`config.mk`:
```
export PLATFORM = asap7
export DESIGN_NAME = btn_debounce_step
export DESIGN_NICKNAME = d
export VERILOG_FILES = /design/src/rtl/btn_debounce_step.sv
export SDC_FILE = /design/constraint.sdc
export NUM_CORES = 1
export LEC_CHECK = 0
export CORE_MARGIN = 0.5
export CORE_UTILIZATION = 60
export CORNER = BC
export DETAILED_ROUTE_END_ITERATION = 10
export DONT_BUFFER_PORTS = 1
export GPL_TIMING_DRIVEN = 1
export PLACE_DENSITY = 0.88
export SETUP_SLACK_MARGIN = 50.0
export SLEW_MARGIN = 20
export SYNTH_ARGS = -nofsm -noshare
export SYNTH_HDL_FRONTEND = slang
export SYNTH_SLANG_ARGS = --single-unit
```
`constraint.sdc`:
```
# times in ps, capacitances in fF
create_clock -name clk -period 360 [get_ports clk]
set_input_delay 54 -clock clk [delete_from_list [all_inputs] [get_ports clk]]
set_output_delay 54 -clock clk [all_outputs]
set_load 10 [all_outputs]
```
`src/rtl/btn_debounce_step.sv`:
```
// rtl/btn_debounce_step.sv - push-button synchroniser, debouncer and step/auto-repeat pulse generator
// Feeds step_pulse to the single-step clock-enable FSM.
module btn_debounce_step #(
  parameter int unsigned DEBOUNCE_CYCLES = 1000000,
  parameter int unsigned REPEAT_DELAY    = 50000000,
  parameter int unsigned REPEAT_PERIOD   = 10000000,
  parameter int unsigned CNT_W           = 26
) (
  input  logic clk,
  input  logic rst,
  input  logic btn_raw,
  input  logic repeat_en,
  output logic btn_level,
  output logic press_pulse,
  output logic release_pulse,
  output logic step_pulse
);

  localparam logic [CNT_W-1:0] CNT_ZERO = '0;
  localparam logic [CNT_W-1:0] CNT_ONE  = CNT_W'(1);
  localparam logic [CNT_W-1:0] DB_LAST  = CNT_W'(DEBOUNCE_CYCLES - 1);
  localparam logic [CNT_W-1:0] DEL_LAST = CNT_W'(REPEAT_DELAY - 1);
  localparam logic [CNT_W-1:0] PER_LAST = CNT_W'(REPEAT_PERIOD - 1);

  typedef enum logic [1:0] {
    ST_LOW  = 2'd0,
    ST_RISE = 2'd1,
    ST_HIGH = 2'd2,
    ST_FALL = 2'd3
  } state_t;

  state_t           state_q, state_d;
  logic             s1_q, s1_d;
  logic             btn_s_q, btn_s_d;
  logic [CNT_W-1:0] dcnt_q, dcnt_d;
  logic [CNT_W-1:0] rcnt_q, rcnt_d;
  logic             armed_q, armed_d;
  logic             level_q, level_d;
  logic             press_q, press_d;
  logic             release_q, release_d;
  logic             step_q, step_d;
  logic [CNT_W-1:0] rep_limit;

  // First auto-step waits the long delay; later ones use the short period.
  assign rep_limit = armed_q ? PER_LAST : DEL_LAST;

  always_comb begin
    s1_d      = btn_raw;
    btn_s_d   = s1_q;
    state_d   = state_q;
    dcnt_d    = dcnt_q;
    rcnt_d    = rcnt_q;
    armed_d   = armed_q;
    level_d   = level_q;
    press_d   = 1'b0;
    release_d = 1'b0;
    step_d    = 1'b0;

    case (state_q)
      ST_LOW: begin
        if (btn_s_q) begin
          state_d = ST_RISE;
          dcnt_d  = CNT_ONE;
        end
      end

      ST_RISE: begin
        if (!btn_s_q) begin
          state_d = ST_LOW;
          dcnt_d  = CNT_ZERO;
        end else if (dcnt_q == DB_LAST) begin
          state_d = ST_HIGH;
          dcnt_d  = CNT_ZERO;
          level_d = 1'b1;
          press_d = 1'b1;
          step_d  = 1'b1;
          rcnt_d  = CNT_ZERO;
          armed_d = 1'b0;
        end else begin
          dcnt_d = dcnt_q + CNT_ONE;
        end
      end

      ST_HIGH: begin
        if (!btn_s_q) begin
          state_d = ST_FALL;
          dcnt_d  = CNT_ONE;
        end
        // Disabling repeat forces a full delay when it is switched back on.
        if (!repeat_en) begin
          rcnt_d  = CNT_ZERO;
          armed_d = 1'b0;
        end else if (rcnt_q == rep_limit) begin
          step_d  = 1'b1;
          rcnt_d  = CNT_ZERO;
          armed_d = 1'b1;
        end else begin
          rcnt_d = rcnt_q + CNT_ONE;
        end
      end

      ST_FALL: begin
        // Repeat count is frozen here so a bounce back to HIGH resumes it.
        if (btn_s_q) begin
          state_d = ST_HIGH;
          dcnt_d  = CNT_ZERO;
        end else if (dcnt_q == DB_LAST) begin
          state_d   = ST_LOW;
          dcnt_d    = CNT_ZERO;
          level_d   = 1'b0;
          release_d = 1'b1;
          rcnt_d    = CNT_ZERO;
          armed_d   = 1'b0;
        end else begin
          dcnt_d = dcnt_q + CNT_ONE;
        end
      end

      default: begin
        state_d = ST_LOW;
      end
    endcase
  end

  always_ff @(posedge clk) begin
    if (rst) begin
      s1_q      <= 1'b0;
      btn_s_q   <= 1'b0;
      state_q   <= ST_LOW;
      dcnt_q    <= CNT_ZERO;
      rcnt_q    <= CNT_ZERO;
      armed_q   <= 1'b0;
      level_q   <= 1'b0;
      press_q   <= 1'b0;
      release_q <= 1'b0;
      step_q    <= 1'b0;
    end else begin
      s1_q      <= s1_d;
      btn_s_q   <= btn_s_d;
      state_q   <= state_d;
      dcnt_q    <= dcnt_d;
      rcnt_q    <= rcnt_d;
      armed_q   <= armed_d;
      level_q   <= level_d;
      press_q   <= press_d;
      release_q <= release_d;
      step_q    <= step_d;
    end
  end

  assign btn_level     = level_q;
  assign press_pulse   = press_q;
  assign release_pulse = release_q;
  assign step_pulse    = step_q;

endmodule

```
`asap7_excerpts/config.mk`:
```
# Some lines of asap7/config.mk
# A value set with ?= is a default, which the design's own settings replace.
export DONT_USE_CELLS          = *x1p*_ASAP7* *xp*_ASAP7*
export DONT_USE_CELLS          += SDF* ICG*
export IO_PLACER_H             ?= M4
export IO_PLACER_V             ?= M5
export PLACE_DENSITY ?= 0.60
export MIN_ROUTING_LAYER       ?= M2
export MIN_CLK_ROUTING_LAYER   ?= M4
export MAX_ROUTING_LAYER       ?= M7
```
`asap7_excerpts/tech.lef`:
```
# Some lines of asap7/lef/asap7_tech_1x_201209.lef
LAYER M1
  TYPE ROUTING ;
  DIRECTION VERTICAL ;
  PITCH 0.036 ;
  WIDTH 0.018 ;
END M1
LAYER M2
  TYPE ROUTING ;
  DIRECTION HORIZONTAL ;
  WIDTH 0.018 ;
  PITCH 0.045 0.036 ;
END M2
LAYER M3
  TYPE ROUTING ;
  DIRECTION VERTICAL ;
  PITCH 0.036 ;
  WIDTH 0.018 ;
END M3
LAYER M4
  TYPE ROUTING ;
  DIRECTION HORIZONTAL ;
  PITCH 0.048 ;
  WIDTH 0.024 ;
END M4
LAYER M5
  TYPE ROUTING ;
  DIRECTION VERTICAL ;
  PITCH 0.048 ;
  WIDTH 0.024 ;
END M5
LAYER M6
  TYPE ROUTING ;
  DIRECTION HORIZONTAL ;
  PITCH 0.064 ;
  WIDTH 0.032 ;
END M6
LAYER M7
  TYPE ROUTING ;
  DIRECTION VERTICAL ;
  PITCH 0.064 ;
  WIDTH 0.032 ;
  TYPE ROUTING ;
  DIRECTION VERTICAL ;
END M7
# Some lines of asap7/lef/asap7sc7p5t_28_R_1x_220121a.lef
SITE asap7sc7p5t
  CLASS CORE ;
  SIZE 0.054 BY 0.270 ;
END asap7sc7p5t
```
`asap7_excerpts/setRC.tcl`:
```
# Some lines of asap7/setRC.tcl
# Resistance in kohm and capacitance in fF, per um of wire. Final timing uses extracted values instead.
set_layer_rc -layer M2 -resistance 4.62311E-02 -capacitance 1.84542E-01
set_layer_rc -layer M3 -resistance 3.63251E-02 -capacitance 1.53955E-01
set_layer_rc -layer M4 -resistance 2.03083E-02 -capacitance 1.89434E-01
set_layer_rc -layer M5 -resistance 1.93005E-02 -capacitance 1.71593E-01
set_layer_rc -layer M6 -resistance 1.18619E-02 -capacitance 1.76146E-01
set_layer_rc -layer M7 -resistance 1.25311E-02 -capacitance 1.47030E-01
set_wire_rc -signal -resistance 3.23151E-02 -capacitance 1.73323E-01
set_wire_rc -clock -resistance 5.13971E-02 -capacitance 1.44549E-01
```
`asap7_excerpts/cells.lib`:
```
/* Excerpt of the cell library that the flow read, with its values unchanged. It holds, for a
   selection of cell families, the type with the most instances after synthesis of the first run. It
   also covers part of the worst setup path after synthesis of the first run. Some of that path's
   arcs have their delay table, with only the index points near the path's slews and loads. The
   other tables are samples, cut to their first index points. Units and nominal conditions, the same
   in each file, are given once. Other cells, attributes and tables are omitted. */
/* asap7/lib/NLDM/asap7sc7p5t_AO_RVT_FF_nldm_211120.lib.gz */
library (asap7sc7p5t_AO_RVT_FF_nldm_211120) {
  delay_model : table_lookup;
  capacitive_load_unit (1,ff);
  leakage_power_unit : "1pW";
  time_unit : "1ps";
  voltage_unit : "1V";
  input_threshold_pct_fall : 50;
  input_threshold_pct_rise : 50;
  nom_temperature : 0;
  nom_voltage : 0.77;
  output_threshold_pct_fall : 50;
  output_threshold_pct_rise : 50;
  slew_lower_threshold_pct_fall : 10;
  slew_lower_threshold_pct_rise : 10;
  slew_upper_threshold_pct_fall : 90;
  slew_upper_threshold_pct_rise : 90;
  operating_conditions (PVT_0P77V_0C) {
    process : 1;
    temperature : 0;
    voltage : 0.77;
  }
  lu_table_template (delay_template_7x7_x1) {
    variable_1 : input_net_transition;
    variable_2 : total_output_net_capacitance;
  }
  cell (AO21x1_ASAP7_75t_R) {
    area : 0.08748;
    pin (Y) {
      direction : output;
      function : "(A1 * A2) + (B)";
      max_capacitance : 46.08;
      timing () {
        related_pin : "A2";
        timing_sense : positive_unate;
        timing_type : combinational;
        cell_fall (delay_template_7x7_x1) {
          index_1 ("10, 20");
          index_2 ("0.72, 1.44");
          values ( \
            "14.8948, 17.0571", \
            "17.4909, 19.6835" \
          );
        }
      }
    }
    pin (A1) {
      direction : input;
      capacitance : 0.620008;
    }
    pin (A2) {
      direction : input;
      capacitance : 0.634173;
    }
    pin (B) {
      direction : input;
      capacitance : 0.634463;
    }
  }
}
/* asap7/lib/NLDM/asap7sc7p5t_INVBUF_RVT_FF_nldm_220122.lib.gz */
library (asap7sc7p5t_INVBUF_RVT_FF_nldm_211120) {
  lu_table_template (delay_template_7x7_x1) {
    variable_1 : input_net_transition;
    variable_2 : total_output_net_capacitance;
  }
  cell (BUFx2_ASAP7_75t_R) {
    area : 0.0729;
    pin (Y) {
      direction : output;
      function : "A";
      max_capacitance : 92.16;
      timing () {
        related_pin : "A";
        timing_sense : positive_unate;
        timing_type : combinational;
        cell_fall (delay_template_7x7_x1) {
          index_1 ("5, 10");
          index_2 ("5.76, 11.52");
          values ( \
            "19.421, 26.363", \
            "21.0313, 27.9712" \
          );
        }
      }
    }
    pin (A) {
      direction : input;
      capacitance : 0.577042;
    }
  }
  cell (INVx1_ASAP7_75t_R) {
    area : 0.04374;
    leakage_power () {
      value : 32.6162;
    }
    pin (Y) {
      direction : output;
      function : "!A";
      max_capacitance : 46.08;
    }
    pin (A) {
      direction : input;
      capacitance : 0.683716;
    }
  }
}
/* asap7/lib/NLDM/asap7sc7p5t_SIMPLE_RVT_FF_nldm_211120.lib.gz */
library (asap7sc7p5t_SIMPLE_RVT_FF_nldm_250407) {
  lu_table_template (delay_template_7x7) {
    variable_1 : input_net_transition;
    variable_2 : total_output_net_capacitance;
  }
  power_lut_template (power_template_7x7) {
    variable_1 : input_transition_time;
    variable_2 : total_output_net_capacitance;
  }
  cell (AND2x2_ASAP7_75t_R) {
    area : 0.08748;
    pin (Y) {
      direction : output;
      function : "(A * B)";
      max_capacitance : 92.16;
      timing () {
        related_pin : "B";
        timing_sense : positive_unate;
        timing_type : combinational;
        cell_rise (delay_template_7x7) {
          index_1 ("5, 10");
          index_2 ("1.44, 2.88");
          values ( \
            "14.5526, 17.064", \
            "16.0074, 18.5079" \
          );
        }
      }
    }
    pin (A) {
      direction : input;
      capacitance : 0.565527;
    }
    pin (B) {
      direction : input;
      capacitance : 0.577011;
    }
  }
  cell (OR3x1_ASAP7_75t_R) {
    area : 0.08748;
    cell_leakage_power : 72.8067;
    leakage_power () {
      value : 72.8067;
    }
    pin (Y) {
      direction : output;
      function : "(A) + (B) + (C)";
      max_capacitance : 46.08;
      internal_power () {
        related_pin : "C";
        rise_power (power_template_7x7) {
          index_1 ("5, 10, 20");
          index_2 ("0.72, 1.44, 2.88");
          values ( \
            "0.327337, 0.338049, 0.346841", \
            "0.319188, 0.327706, 0.337795", \
            "0.311544, 0.319161, 0.328549" \
          );
        }
      }
    }
    pin (A) {
      direction : input;
      capacitance : 0.653695;
    }
    pin (B) {
      direction : input;
      capacitance : 0.613187;
    }
    pin (C) {
      direction : input;
      capacitance : 0.646268;
    }
  }
  cell (OR5x1_ASAP7_75t_R) {
    area : 0.11664;
    pin (Y) {
      direction : output;
      function : "(A) + (B) + (C) + (D) + (E)";
      max_capacitance : 46.08;
      timing () {
        related_pin : "A";
        timing_sense : positive_unate;
        timing_type : combinational;
        cell_fall (delay_template_7x7) {
          index_1 ("10, 20, 40, 80");
          index_2 ("1.44, 2.88, 5.76");
          values ( \
            "29.002, 34.1527, 42.6577", \
            "31.511, 36.6507, 45.1517", \
            "36.5633, 41.723, 50.2192", \
            "43.9722, 49.1674, 57.8134" \
          );
        }
      }
      timing () {
        related_pin : "B";
        timing_sense : positive_unate;
        timing_type : combinational;
        cell_fall (delay_template_7x7) {
          index_1 ("10, 20, 40, 80");
          index_2 ("0.72, 1.44");
          values ( \
            "28.5754, 31.7457", \
            "30.6456, 33.8186", \
            "34.6986, 37.9151", \
            "40.9411, 44.2135" \
          );
        }
      }
    }
    pin (A) {
      direction : input;
      capacitance : 0.56734;
    }
    pin (B) {
      direction : input;
      capacitance : 0.522478;
    }
    pin (C) {
      direction : input;
      capacitance : 0.520474;
    }
    pin (D) {
      direction : input;
      capacitance : 0.52088;
    }
    pin (E) {
      direction : input;
      capacitance : 0.561649;
    }
  }
  cell (XOR2x2_ASAP7_75t_R) {
    area : 0.16038;
    pin (Y) {
      direction : output;
      function : "(A * !B) + (!A * B)";
      max_capacitance : 92.16;
      timing () {
        related_pin : "B";
        timing_sense : non_unate;
        timing_type : combinational;
        cell_rise (delay_template_7x7) {
          index_1 ("20, 40");
          index_2 ("1.44, 2.88, 5.76");
          values ( \
            "28.3523, 30.9757, 35.4471", \
            "32.7811, 35.3928, 39.8584" \
          );
        }
      }
    }
    pin (A) {
      direction : input;
      capacitance : 0.995826;
    }
    pin (B) {
      direction : input;
      capacitance : 1.08174;
    }
  }
}
/* asap7/lib/NLDM/asap7sc7p5t_SEQ_RVT_FF_nldm_220123.lib */
library (asap7sc7p5t_SEQ_RVT_FF_nldm_220123) {
  lu_table_template (delay_template_7x7) {
    variable_1 : input_net_transition;
    variable_2 : total_output_net_capacitance;
  }
  power_lut_template (passive_power_template_7x1) {
    variable_1 : input_transition_time;
  }
  cell (DFFHQNx1_ASAP7_75t_R) {
    area : 0.2916;
    leakage_power () {
      value : 150.698;
    }
    pin (QN) {
      direction : output;
      function : "IQN";
      max_capacitance : 46.08;
      timing () {
        related_pin : "CLK";
        timing_sense : non_unate;
        timing_type : rising_edge;
        cell_fall (delay_template_7x7) {
          index_1 ("5, 10");
          index_2 ("2.88, 5.76");
          values ( \
            "41.5655, 50.4255", \
            "43.095, 51.954" \
          );
        }
      }
    }
    pin (CLK) {
      direction : input;
      capacitance : 0.52201;
      internal_power () {
        when : "(!D * !QN)";
        fall_power (passive_power_template_7x1) {
          index_1 ("5, 10, 20");
          values ( \
            "0.729938, 0.724046, 0.718802" \
          );
        }
      }
    }
    pin (D) {
      direction : input;
      capacitance : 0.62135;
    }
    ff (IQN,IQNN) {
      clocked_on : "CLK";
      next_state : "!D";
    }
  }
}
```
Yosys cells after proc, flatten, opt, wreduce, memory -nomap -nowiden
Index checks and enable logic that the tools add are counted.
{"block": "word_totals", "mem_bits_ro": 0, "out_inout_bits": 4, "elab_cells": 74, "reg_bits": 61, "in_bits": 4, "latchBits": 0, "n_memories": 0, "ramBits": 0}
{"block": "classes", "n_shift": 0, "mux": 36, "magnitude_cmp": 0, "div_mod_pow": 0, "reduce_logical": 10, "n_eq_ne": 14, "bitwise_logic": 2, "multipliers": 0, "n_addsub": 2}
{"cell": "$mux 26", "n": 11}
{"cell": "$pmux 26 s4", "n": 1}
{"cell": "$pmux 26 s3", "n": 1}
{"cell": "$add 26x1->26 const B", "n": 2}
{"cell": "$eq 26x20->1 const B", "n": 1}
{"cell": "$eq 26x26->1", "n": 1}
{"cell": "$mux 1", "n": 13}
{"cell": "$mux 2", "n": 6}
{"cell": "$ne 2x2->1 const B", "n": 6}
{"cell": "$ne 3x3->1 const B", "n": 3}
{"cell": "$pmux 2 s4", "n": 1}
{"cell": "$reduce_and 4->1", "n": 2}
{"cell": "$reduce_and 5->1", "n": 1}
{"cell": "$eq 2x2->1 const B", "n": 2}
{"cell": "$pmux 1 s2", "n": 2}
{"cell": "$pmux 1 s3", "n": 1}
{"cell": "$reduce_and 3->1", "n": 1}
{"cell": "$reduce_bool 3->1", "n": 1}
{"cell": "$reduce_or 3->1", "n": 1}
{"cell": "$eq 2x1->1 const B", "n": 1}
{"cell": "$logic_not 2->1", "n": 1}
{"cell": "$not 1->1", "n": 2}
{"cell": "$reduce_and 2->1", "n": 1}
{"cell": "$reduce_bool 2->1", "n": 1}
{"cell": "$reduce_or 2->1", "n": 1}

Longest topological paths before layout
Gate-level depths: netlist of the first run.
{"block": "depth", "word_depth": 5, "ltp_mapped": 9, "depth_no_buf": 6}

Least setup slack after synthesis of the first run
OpenSTA, ideal clock, no wires.
{"block": "synth_timing", "kind": "register to register", "startpoint": "register dcnt_q[0]", "endpoint": "register rcnt_q[2]", "required_time_ps": 345.0, "setup_time_ps": 15.0, "stages_incl_launch_ff": 9, "n_path_buf": 2, "synth_period_minus_slack_ps": 270.1, "arrival_ps": 255.0, "setup_slack_ps": 89.9, "path_cell_list": "DFFHQNx1 -> OR5x1 -> OR5x1 -> OR5x1 -> BUFx6f -> AO21x1 -> BUFx2 -> XOR2x2 -> AND2x2"}
{"block": "synth_via", "elab_chain_len": 4, "elab_cells_between_ends": 5, "classes_between": "1 x eq/ne; 4 x mux"}
{"element": "start, declared", "line": "35", "source": "logic [CNT_W-1:0] dcnt_q, dcnt_d;"}
{"element": "start signal, assigned", "line": "141", "source": "dcnt_q <= dcnt_d;"}
{"element": "$eq 26x20->1 *", "line": "71, 107"}
{"element": "$mux 26 *"}
{"element": "$mux 26, on equally long branches"}
{"element": "$pmux 26 s3 *"}
{"element": "end signal, assigned", "line": "142", "source": "rcnt_q <= rcnt_d;"}
{"element": "end, declared", "line": "36", "source": "logic [CNT_W-1:0] rcnt_q, rcnt_d;"}
Mark *: on every way between the ends. The rest lies on a longest branch, timed or not. The select of a mux whose other input is x is not followed.
A chain may end at the register's enable or synchronous reset.

Worst setup path after layout of the first run
{"block": "layout_timing", "startpoint": "register dcnt_q[0]", "endpoint": "register rcnt_q[14]"}
The elaborated chain is that of the path after synthesis.

Use of the excerpt's cells after synthesis of the first run
{"lib_cell": "DFFHQNx1", "n": 61, "total_area_um2": 17.788}
{"lib_cell": "INVx1", "n": 45, "total_area_um2": 1.968}
{"lib_cell": "OR3x1", "n": 27, "total_area_um2": 2.362}
{"lib_cell": "AO21x1", "n": 19, "total_area_um2": 1.662}
{"lib_cell": "BUFx2", "n": 17, "total_area_um2": 1.239}
{"lib_cell": "AND2x2", "n": 14, "total_area_um2": 1.225}
{"lib_cell": "OR5x1", "n": 8, "total_area_um2": 0.933}
{"lib_cell": "XOR2x2", "n": 2, "total_area_um2": 0.321}
{"lib_cell": "types not in the excerpt (22)", "n": 190, "total_area_um2": 20.295}
{"lib_cell": "all cells", "n": 383, "total_area_um2": 47.793}

Cell delays on the worst setup path before layout of the first run
OpenSTA, ideal clock, no wires.
{"block": "synth_path_start", "kind": "register to register", "launch_clk_at_ps": 0.0}
{"lib_cell": "DFFHQNx1", "pins": "CLK -> QN", "edge_in_out": "rise -> fall", "input_slew_ps": 0.0, "fanout": 6, "output_load_fF": 4.13, "arc_delay_ps": 43.9, "out_arrival_ps": 43.9}
{"lib_cell": "OR5x1", "pins": "A -> Y", "edge_in_out": "fall -> fall", "input_slew_ps": 30.6, "fanout": 6, "output_load_fF": 3.55, "arc_delay_ps": 41.3, "out_arrival_ps": 85.2}
{"lib_cell": "OR5x1", "pins": "B -> Y", "edge_in_out": "fall -> fall", "input_slew_ps": 25.9, "fanout": 2, "output_load_fF": 1.21, "arc_delay_ps": 34.0, "out_arrival_ps": 119.2}
{"lib_cell": "OR5x1", "pins": "E -> Y", "edge_in_out": "fall -> fall", "input_slew_ps": 14.2, "fanout": 2, "output_load_fF": 1.96, "arc_delay_ps": 38.0, "out_arrival_ps": 157.2}
{"lib_cell": "BUFx6f", "pins": "A -> Y", "edge_in_out": "fall -> fall", "input_slew_ps": 18.0, "fanout": 10, "output_load_fF": 8.32, "arc_delay_ps": 18.7, "out_arrival_ps": 175.9}
{"lib_cell": "AO21x1", "pins": "A2 -> Y", "edge_in_out": "fall -> fall", "input_slew_ps": 10.7, "fanout": 1, "output_load_fF": 0.58, "arc_delay_ps": 14.7, "out_arrival_ps": 190.5}
{"lib_cell": "BUFx2", "pins": "A -> Y", "edge_in_out": "fall -> fall", "input_slew_ps": 7.4, "fanout": 10, "output_load_fF": 8.35, "arc_delay_ps": 23.3, "out_arrival_ps": 213.8}
{"lib_cell": "XOR2x2", "pins": "B -> Y", "edge_in_out": "fall -> rise", "input_slew_ps": 23.5, "fanout": 1, "output_load_fF": 0.58, "arc_delay_ps": 27.6, "out_arrival_ps": 241.4}
{"lib_cell": "AND2x2", "pins": "B -> Y", "edge_in_out": "rise -> rise", "input_slew_ps": 6.8, "fanout": 1, "output_load_fF": 0.62, "arc_delay_ps": 13.6, "out_arrival_ps": 255.0}
{"block": "synth_capture", "arrival_ps": 255.0, "required_time_ps": 345.0, "setup_slack_ps": 89.9}

==> results.json, run 1 <==
{
  "chipHeight_um": 9.92,
  "synth_cells": 383,
  "clockBufferDepth": 2,
  "dieArea_sq_um": 98.5,
  "routedWlPerCell_um": 1.92,
  "fin_worst_skew_ps": 4.52,
  "max_cap_violations": 0,
  "gp_congestion": 0.572,
  "num_rows": 32,
  "worstMarginPinSlew_ps": 160,
  "relSlewSlack_pct": 49.9,
  "finalSetupViolCount": 0,
  "critPathMaxFanout": 10,
  "grt_pass1_wl_um": 1440,
  "synth_most_common_cell": "DFFHQNx1",
  "synth_flop_cell": "DFFHQNx1",
  "grt_usage_pct": 11.2,
  "synthArstFlopShare_pct": 0,
  "grt_max_degree": 35,
  "period_share_pct": 83.7,
  "dr.pass1.iters": 4,
  "drtIter0Drc": 151,
  "synth_top_area_cell": "DFFHQNx1",
  "cts_root_buf": "BUFx2",
  "hpwl_um": 575,
  "start_util_pct": 62.5,
  "design_area_sq_um": 50.1,
  "crit_path_end_kind": "flip-flop",
  "cts_setup_buffers": 0,
  "drt-total-wl_um": 850,
  "hold_path.class": "primary input to flip-flop",
  "yosys_warnings": 1,
  "place_ws_ps": 57.4,
  "portBuffers": 0,
  "timing.final.ws_setup_ps": 58.7,
  "nets": 379,
  "grt_pass1_vias": 3327,
  "fmax_ghz": 3.32,
  "cts_resized": 0,
  "worst-setup-path-type": "flip-flop to flip-flop",
  "synth_area_sq_um": 47.8,
  "syn_area_per_cell_sq_um": 0.125,
  "clkSinkCount": 61,
  "cts_tree": "built",
  "finalMaxSlewViolations": 0,
  "io_pins": 8,
  "synth.distinct_cells": 30,
  "viasPerCell": 7.79,
  "status": "finished clean",
  "p_leak_nw": 30.0,
  "rsz0062_at_grt": "no",
  "clk_latency_ps": 46,
  "hold_slack_ps": 5.57,
  "hold_buffers": 0,
  "insertedDiodeCount": 0,
  "overflow": 0,
  "final_antenna_net_count": 0,
  "cellPowerDensity_nw_per_um2": 9880,
  "drc_errors": 0,
  "post-route-min-period_ps": 301,
  "netlist_top_cells_area": "DFFHQNx1 (37%), OAI21x1 (6.3%), OR4x1 (5.1%), OR3x1 (4.9%), INVx1 (4.1%)",
  "syn_nets": 387,
  "numCtsBuffers": 9,
  "cp-start-kind": "flip-flop",
  "clk_pin_slew_worst_paths_ps": 23,
  "vias": 3450,
  "synth_top_area_share_pct": 37.2,
  "critPathArrivalTime_ps": 346,
  "netlist_top_cells_count": "DFFHQNx1 (61), INVx1 (45), OR3x1 (27)",
  "ys_seq_elements": 61,
  "dpl_cell_area_sq_um": 48.0,
  "layout-drive-gt1-share_pct": 21.1,
  "die_w_um": 9.92,
  "finalPower_w": 0.000494,
  "core_sq_um": 76.5,
  "ir_worst_vdd_mv": 2.94,
  "ys_seq_area_share_pct": 37.2,
  "area_growth_pct": 4.73,
  "cp.required_ps": 405,
  "hold_viol_final": 0,
  "h-tree-depth": 3,
  "tns_ps": 0
}
-- routing by layer --
metal / global-route usage [%] / wire length (um) / vias to the layer above
M7: 0 / 0 / -
M6: 0 / 0 / 0
M5: 2.80 / 17 / 0
M4: 3.15 / 72 / 23
M3: 24.2 / 459 / 202
M2: 23.6 / 300 / 1849
M1: - / - / 1376
-- worst max-delay path, cell delays in order (launching register included) --
cell      delay [ps]
DFFHQNx1          51
OR5x1             44
OR5x1             36
OR5x1             39
BUFx3             23
AO21x1            39
OA211x2           42
AO32x1            24
-- path summary, 6_finish.rpt --
kind	to	start	slack (ps)	depth (start not counted)
hold / removal	btn_s_q	rst	6	1
setup reg to reg	rcnt_q[14]	dcnt_q[0]	59	7
hold reg to reg	btn_s_q	btn_s_d	34	1
setup / recovery	rcnt_q[14]	dcnt_q[0]	59	7
-- stage by stage --
step / instances / utilization (%)
floorplan: 383 / -
global placement: 427 / 62.8
detailed placement: 427 / 62.8
CTS: 442 / 65.3
global route: 443 / 65.4
finish: 443 / 65.4
-- report_power, final --
group	internal, W	switching [W]	total, W
registers	0.000254	0.00000115	0.000255
logic	0.00000462	0.00000870	0.0000133
clock network	0.000131	0.0000952	0.000226
-- sequential cells by signal, indices dropped and copies added (netlist names) --
| register | count |
|---|---|
| release_pulse | 1 |
| dcnt_q | 26 |
| rcnt_q | 26 |
| btn_level | 1 |
| press_pulse | 1 |
| btn_s_d | 1 |
| armed_q | 1 |
| step_pulse | 1 |
| state_q | 2 |
| btn_s_q | 1 |
-- cell families (layout without fill, tap and decap cells) --
logic type | after synthesis | count (layout) | synth area share [%]
XOR/XNOR | 6 | 6 | 2.01
AO/OA/AOI/OAI | 91 | 91 | 21.5
flip-flops | 61 | 61 | 37.2
AND/OR/NAND/NOR | 159 | 159 | 31.6
buffers and inverters | 66 | 62 | 7.69
-- placed cells by master, fill, tap and decap left out, types with 7 or more instances in the layout --
cell and n:
AND2x2 14, AND3x1 18, AND4x1 9, AND5x1 9
AO21x1 19, AO32x1 11, BUFx2 11, DFFHQNx1 61
INVx1 45, NAND2x1 13, NOR2x1 17, OA211x2 16
OA21x2 7, OAI21x1 26, OR2x2 17, OR3x1 27
OR4x1 24, OR5x1 8
-- cell type report --
type                            count  area [sq um]
Fill cell                         367          26.5
Tap cell                           64          1.87
Clock buffer                       14          1.87
Clock inverter                      1        0.0729
Inverter                           45          1.97
Multi-Input combinational cell    256          26.3
Sequential cell                    61          17.8
Timing Repair Buffer                2         0.160
(Power assumes the default switching activity.)
==> inputs of run 2 (changes only) <==
ABC_AREA = 1   (was unset)
CORE_UTILIZATION = 58   (was 60)
PLACE_DENSITY = 0.89   (was 0.88)
clock period = 245 ps   (was 360 ps; I/O delays follow)
==> run 2 against run 1 <==
Effect of this change: the flow now finishes with violations (negative hold slack); sequential share of layout area decreased by 14 points; non-clock buffer count increased by 108; core utilization grew 8.1 points; die area grew 41%; critical path depth is 3 higher; largest cell class unchanged; largest power group is now the clock network.
==> results.json, run 2 <==
{
  "yosys_warnings": 1,
  "chipHeight_um": 11.8,
  "max_stage_delay_ps": 51,
  "fin_worst_skew_ps": 3.90,
  "worstMarginPinSlew_ps": 109,
  "drc_errors": 0,
  "cts_root_buf": "BUFx4",
  "dpl_cell_area_sq_um": 69.2,
  "routedWlPerCell_um": 2.19,
  "start_util_pct": 59.9,
  "r2r_end": "rcnt_q[14]",
  "status": "finished, violations left",
  "ys_seq_area_share_pct": 26.4,
  "portBuffers": 0,
  "numCtsBuffers": 9,
  "layout-drive-gt1-share_pct": 43.4,
  "clkSinkCount": 61,
  "rrSetupSlack_ps": 37,
  "critPathArrivalTime_ps": 242,
  "grt_pass1_vias": 4735,
  "top_regs": "dcnt_q x26, rcnt_q x26, state_q x2",
  "dr.pass1.iters": 4,
  "crit_family": "simple AND/OR/NAND/NOR gates",
  "core_sq_um": 113,
  "reg2regPathDepth": 10,
  "critPathMaxFanout": 10,
  "clockBufferDepth": 2,
  "hold_path.class": "primary input to flip-flop",
  "clk_latency_ps": 48,
  "max_cap_violations": 0,
  "crit_path_top_delay_cell": "DFFHQNx2",
  "cp_cell_sequence": "NAND2x2 -> NOR2x2 -> NAND2x2 -> NOR2x2 -> NAND3x2 -> NAND2x2 -> BUFx6f -> INVx8 -> NAND2x1 -> AOI21x1",
  "cellPowerDensity_nw_per_um2": 9840,
  "final_common_cell": "NAND2x1",
  "synth_cells": 553,
  "synth_flop_cell": "DFFHQNx1",
  "netlist_top_cells_area": "DFFHQNx1 (26%), NAND2x1 (13%), NOR2x1 (11%), AOI21x1 (9.0%), XOR2x2 (4.8%)",
  "num_rows": 39,
  "drtIter0Drc": 49,
  "tns_ps": 0,
  "synth.distinct_cells": 33,
  "die_w_um": 11.8,
  "gp_congestion": 0.551,
  "hold_path_end": "dcnt_q[8]",
  "nets": 661,
  "p_leak_nw": 62.9,
  "h-tree-depth": 3,
  "fillers": 396,
  "hpwl_um": 829,
  "grt_pass1_wl_um": 2230,
  "syn_nets": 557,
  "io_pins": 8,
  "finalMaxSlewViolations": 0,
  "synth_area_sq_um": 67.4,
  "grt_max_degree": 41,
  "crit_buf_inv": 2,
  "synthArstFlopShare_pct": 0,
  "post-route-min-period_ps": 208,
  "fmax_ghz": 4.81,
  "timing.critical_path.mode_cell": "NAND2x2",
  "drt-total-wl_um": 1620,
  "worst-setup-path-type": "flip-flop to flip-flop",
  "dieArea_sq_um": 139,
  "cp.required_ps": 279,
  "relSlewSlack_pct": 66.1,
  "design_area_sq_um": 82.8,
  "synth_top_area_share_pct": 26.4,
  "synth_top_area_cell": "DFFHQNx1",
  "hold_slack_ps": -16.8,
  "crit_path_end_kind": "flip-flop",
  "area_growth_pct": 22.8,
  "finalSetupViolCount": 0,
  "period_share_pct": 84.9,
  "overflow": 0,
  "cp-start-kind": "flip-flop",
  "insertedDiodeCount": 0,
  "cts_tree": "built",
  "ir_worst_vdd_mv": 10.7,
  "rsz0062_at_grt": "yes",
  "grt_usage_pct": 12.8,
  "hold_start": "rst",
  "syn_area_per_cell_sq_um": 0.122,
  "final_cell_mix": "NAND2x1 (92), BUFx3 (88), NOR2x1 (74)",
  "netlist_top_cells_count": "NAND2x1 (100), NOR2x1 (82), DFFHQNx1 (61), INVx1 (61), AOI21x1 (52)",
  "vias": 5142,
  "final_antenna_net_count": 0,
  "whs_path_depth": 1,
  "reg2reg_from": "dcnt_q[6]",
  "viasPerCell": 6.95,
  "clk_pin_slew_worst_paths_ps": 18,
  "synth_most_common_cell": "NAND2x1",
  "ys_seq_elements": 61,
  "hold_viol_final": 22,
  "violations": "negative hold slack"
}
## run 2: changes by cell type after synthesis, sizes merged, moves of 10 or more
cell | previous run | this run
XOR2 | 2 | 20
AO32 | 11 | 0
OAI21 | 26 | 15
OR3 | 27 | 0
OR4 | 24 | 6
OA211 | 16 | 6
INV | 45 | 65
NAND2 | 13 | 121
AOI21 | 4 | 52
NAND3 | 1 | 15
OR2 | 17 | 7
NOR2 | 17 | 97
AND3 | 18 | 8
## run 2: worst max path at each step
stage	start	to	slack [ps]	cells after the start
2_1_floorplan	dcnt_q[22]	dcnt_q[3]	43	10
3_3_place_gp	dcnt_q[1]	dcnt_q[15]	25	9
3_5_place_dp	dcnt_q[1]	dcnt_q[15]	22	9
4_1_cts	dcnt_q[9]	dcnt_q[12]	49	9
5_1_grt	dcnt_q[1]	release_pulse	34	10
6_report	dcnt_q[6]	rcnt_q[14]	37	10
## run 2: stage by stage
stage               utilization, %  cells  hold WS, ps  setup slack, ps  total power (W)
floorplan                        -    553         32.8             43.1         0.000412
global placement              61.4    624         32.9             25.3         0.000406
detailed placement            61.4    624         33.3             22.0         0.000407
CTS                           68.8    697        -15.4             49.2         0.000809
global route                  73.5    740        -17.7             33.5         0.000823
finish                        73.5    740        -16.8             37.0         0.000814
## run 2: timing repair
item                                    CTS  global route
setup buffers                            45            42
endpoints found under the setup margin   52            47
pin swaps                                14            33
hold endpoints to repair                 38            33
gates resized for setup                  33            36
cloned                                    4             0
hold buffers                              8             1
## run 2: routing by layer
| metal | routed length (um) | global-route usage (%) | up-vias |
|---|---|---|---|
| M2 | 507 | 25.5 | 2812 |
| M5 | 48 | 2.63 | 0 |
| M4 | 122 | 2.93 | 49 |
| M7 | 0 | 0 | - |
| M3 | 939 | 30.4 | 334 |
| M1 | - | - | 1947 |
| M6 | 0 | 0 | 0 |
## run 2: area by class of cell
cell class | count | area [sq um] | share of cell area [%]
repair buffers | 110 | 10.4 | 12.5
inverters | 65 | 3.13 | 3.79
well taps | 78 | 2.27 | 2.75
repair inverters | 4 | 0.394 | 0.476
flip-flops and latches | 61 | 18.2 | 22.0
clock buffers | 16 | 2.48 | 3.00
multi-input cells | 406 | 45.9 | 55.5
## run 2: cell families (layout without fill, tap and decap cells)
logic type      after synthesis  count (layout)  synth area share (%)
simple gates                281             281                  42.7
compound gates              101             101                  17.3
buf+inv                      86             195                  7.92
flops                        61              61                  26.4
xor+xnor                     24              24                  5.71
## run 2: report_power, final
part / switching (W) / internal, W / leakage (nW) / total [W]
sequential: 0.00000115 / 0.000375 / 11.3 / 0.000376
combinational: 0.0000137 / 0.00000662 / 49.4 / 0.0000204
clock: 0.000152 / 0.000266 / 2.19 / 0.000417
==> inputs of run 3 (changes only) <==
clock period = 190 ps   (was 245 ps; I/O delays follow)
==> run 3 against run 2 <==
Effect of this change: the flow finishes with violations (negative hold slack, negative setup slack); combinational power rose by 63%; hold slack got worse by 5.2 ps; setup slack got worse by 55 ps; wire length rose by 15%; via count rose by 8.1%; first-iteration DRC count rose by 53%; final cell count rose by 6.9%; highest routed layer unchanged.
==> results.json, run 3 (same netlist as run 2, synthesis figures left out) <==
{
  "core_sq_um": 113,
  "worst-setup-path-type": "flip-flop to flip-flop",
  "cp-start-kind": "flip-flop",
  "wl_m2_um": 517,
  "relSlewSlack_pct": 66.0,
  "clockBufferDepth": 2,
  "highest_layer": "M5",
  "critPathArrivalTime_ps": 243,
  "grt_pass1_vias": 5294,
  "dr.pass1.iters": 4,
  "p_int_w": 0.000740,
  "vias": 5559,
  "final_cell_mix": "BUFx3 (130), NOR2x1 (68), NAND2x1 (67)",
  "final_common_cell": "BUFx3",
  "hpwl_um": 940,
  "num_rows": 39,
  "final_antenna_net_count": 0,
  "hold_path.class": "primary input to flip-flop",
  "h-tree-depth": 3,
  "grt_max_degree": 41,
  "finish.utilization_pct": 79.4,
  "clk_pin_slew_worst_paths_ps": 17,
  "violations": "negative hold slack, negative setup slack",
  "p_sw_share_pct": 23.4,
  "worstMarginPinSlew_ps": 109,
  "io_pins": 8,
  "dpl_cell_area_sq_um": 78.7,
  "viasPerCell": 7.03,
  "insertedDiodeCount": 0,
  "finalSetupViolCount": 53,
  "hold_slack_ps": -22.0,
  "start_util_pct": 59.9,
  "die_w_um": 11.8,
  "post-route-min-period_ps": 208,
  "hold_buffers": 5,
  "status": "finished, violations left",
  "pwr-share-seq_pct": 50.2,
  "tns_ps": -511,
  "cp.required_ps": 225,
  "place_ws_ps": -15.6,
  "cellPowerDensity_nw_per_um2": 10800,
  "finalMaxSlewViolations": 0,
  "design_area_sq_um": 89.4,
  "max_cap_violations": 0,
  "fmax_ghz": 4.82,
  "grt_pass1_wl_um": 2630,
  "drc_errors": 0,
  "clk_latency_ps": 49,
  "m4_length_um": 148,
  "critPathMaxFanout": 7,
  "cts_tree": "built",
  "crit_path_end_kind": "flip-flop",
  "portBuffers": 0,
  "top_regs": "dcnt_q x26, rcnt_q x26, state_q x2",
  "hold_viol_final": 38,
  "clkSinkCount": 61,
  "rsz0062_at_grt": "yes",
  "area_growth_pct": 32.7,
  "chipHeight_um": 11.8,
  "p_leak_nw": 72.3,
  "cts_root_buf": "BUFx4",
  "fin_worst_skew_ps": 4.41,
  "gp_congestion": 0.522,
  "numCtsBuffers": 9,
  "period_share_pct": 109,
  "grt_usage_pct": 15.6,
  "drt-total-wl_um": 1850,
  "nets": 712,
  "routedWlPerCell_um": 2.34,
  "dieArea_sq_um": 139,
  "ir_worst_vdd_mv": 9.40,
  "dr_wl_m3_um": 1100,
  "power_switching_w": 0.000226,
  "overflow": 0,
  "timing.final.ws_setup_ps": -17.6,
  "combPwrFrac_pct": 3.4,
  "drtIter0Drc": 75,
  "clkPwrFrac_pct": 46.4,
  "layout-drive-gt1-share_pct": 50.5
}
-- run 3: metal layers --
| layer | global-route usage, % | up-vias |
|---|---|---|
| M7 | 0 | - |
| M3 | 38.2 | 387 |
| M4 | 2.72 | 68 |
| M6 | 0 | 0 |
| M2 | 28.3 | 3055 |
| M1 | - | 2049 |
| M5 | 5.23 | 0 |
-- run 3: power by group through the flow --
stage | combinational [W] | clock [W] | sequential, W
floorplan | 0.0000292 | 0 | 0.000503
global route | 0.0000337 | 0.000454 | 0.000485
finish | 0.0000332 | 0.000448 | 0.000485
global placement | 0.0000260 | 0 | 0.000503
detailed placement | 0.0000262 | 0 | 0.000503
CTS | 0.0000315 | 0.000433 | 0.000486
-- run 3: final cells by class --
class	instances	area, sq um
clock buffers	14	1.81
flip-flops and latches	61	18.0
repair buffers	161	15.7
clock inverters	2	0.146
repair inverters	3	0.262
multi-input cells	407	48.1
well taps	78	2.27
fillers	359	23.2
inverters	65	3.18
-- run 3: final timing paths --
check | startpoint | to | slack (ps) | cells after the start
hold / removal | rst | armed_q | -22 | 1
hold reg to reg | btn_s_q | state_q[1] | 53 | 2
setup / recovery | dcnt_q[12] | rcnt_q[7] | -18 | 10
setup reg to reg | dcnt_q[12] | rcnt_q[7] | -18 | 10
-- run 3: critical path: stages (launching register included) --
cell and delay, ps:
DFFHQNx1 41, BUFx3 18, NAND2x2 10, NOR2x2 11, NAND2x2 11, NOR2x2 15, NAND3x2 22, NAND2x2 18
BUFx3 20, OR2x6 18, AOI21x1 7
-- run 3: stage by stage --
step           total power (W)  instances
2_1_floorplan         0.000533        553
3_3_place_gp          0.000529        720
3_5_place_dp          0.000529        720
4_1_cts               0.000950        778
5_1_grt               0.000972        791
6_report              0.000966        791
-- run 3: what timing repair did --
action / CTS / global route
setup endpoints to repair: 62 / 59
pin swaps: 52 / 37
setup buffers: 32 / 12
gates cloned: 5 / 1
resized for setup: 50 / 25
endpoints found under the hold margin: 43 / 38
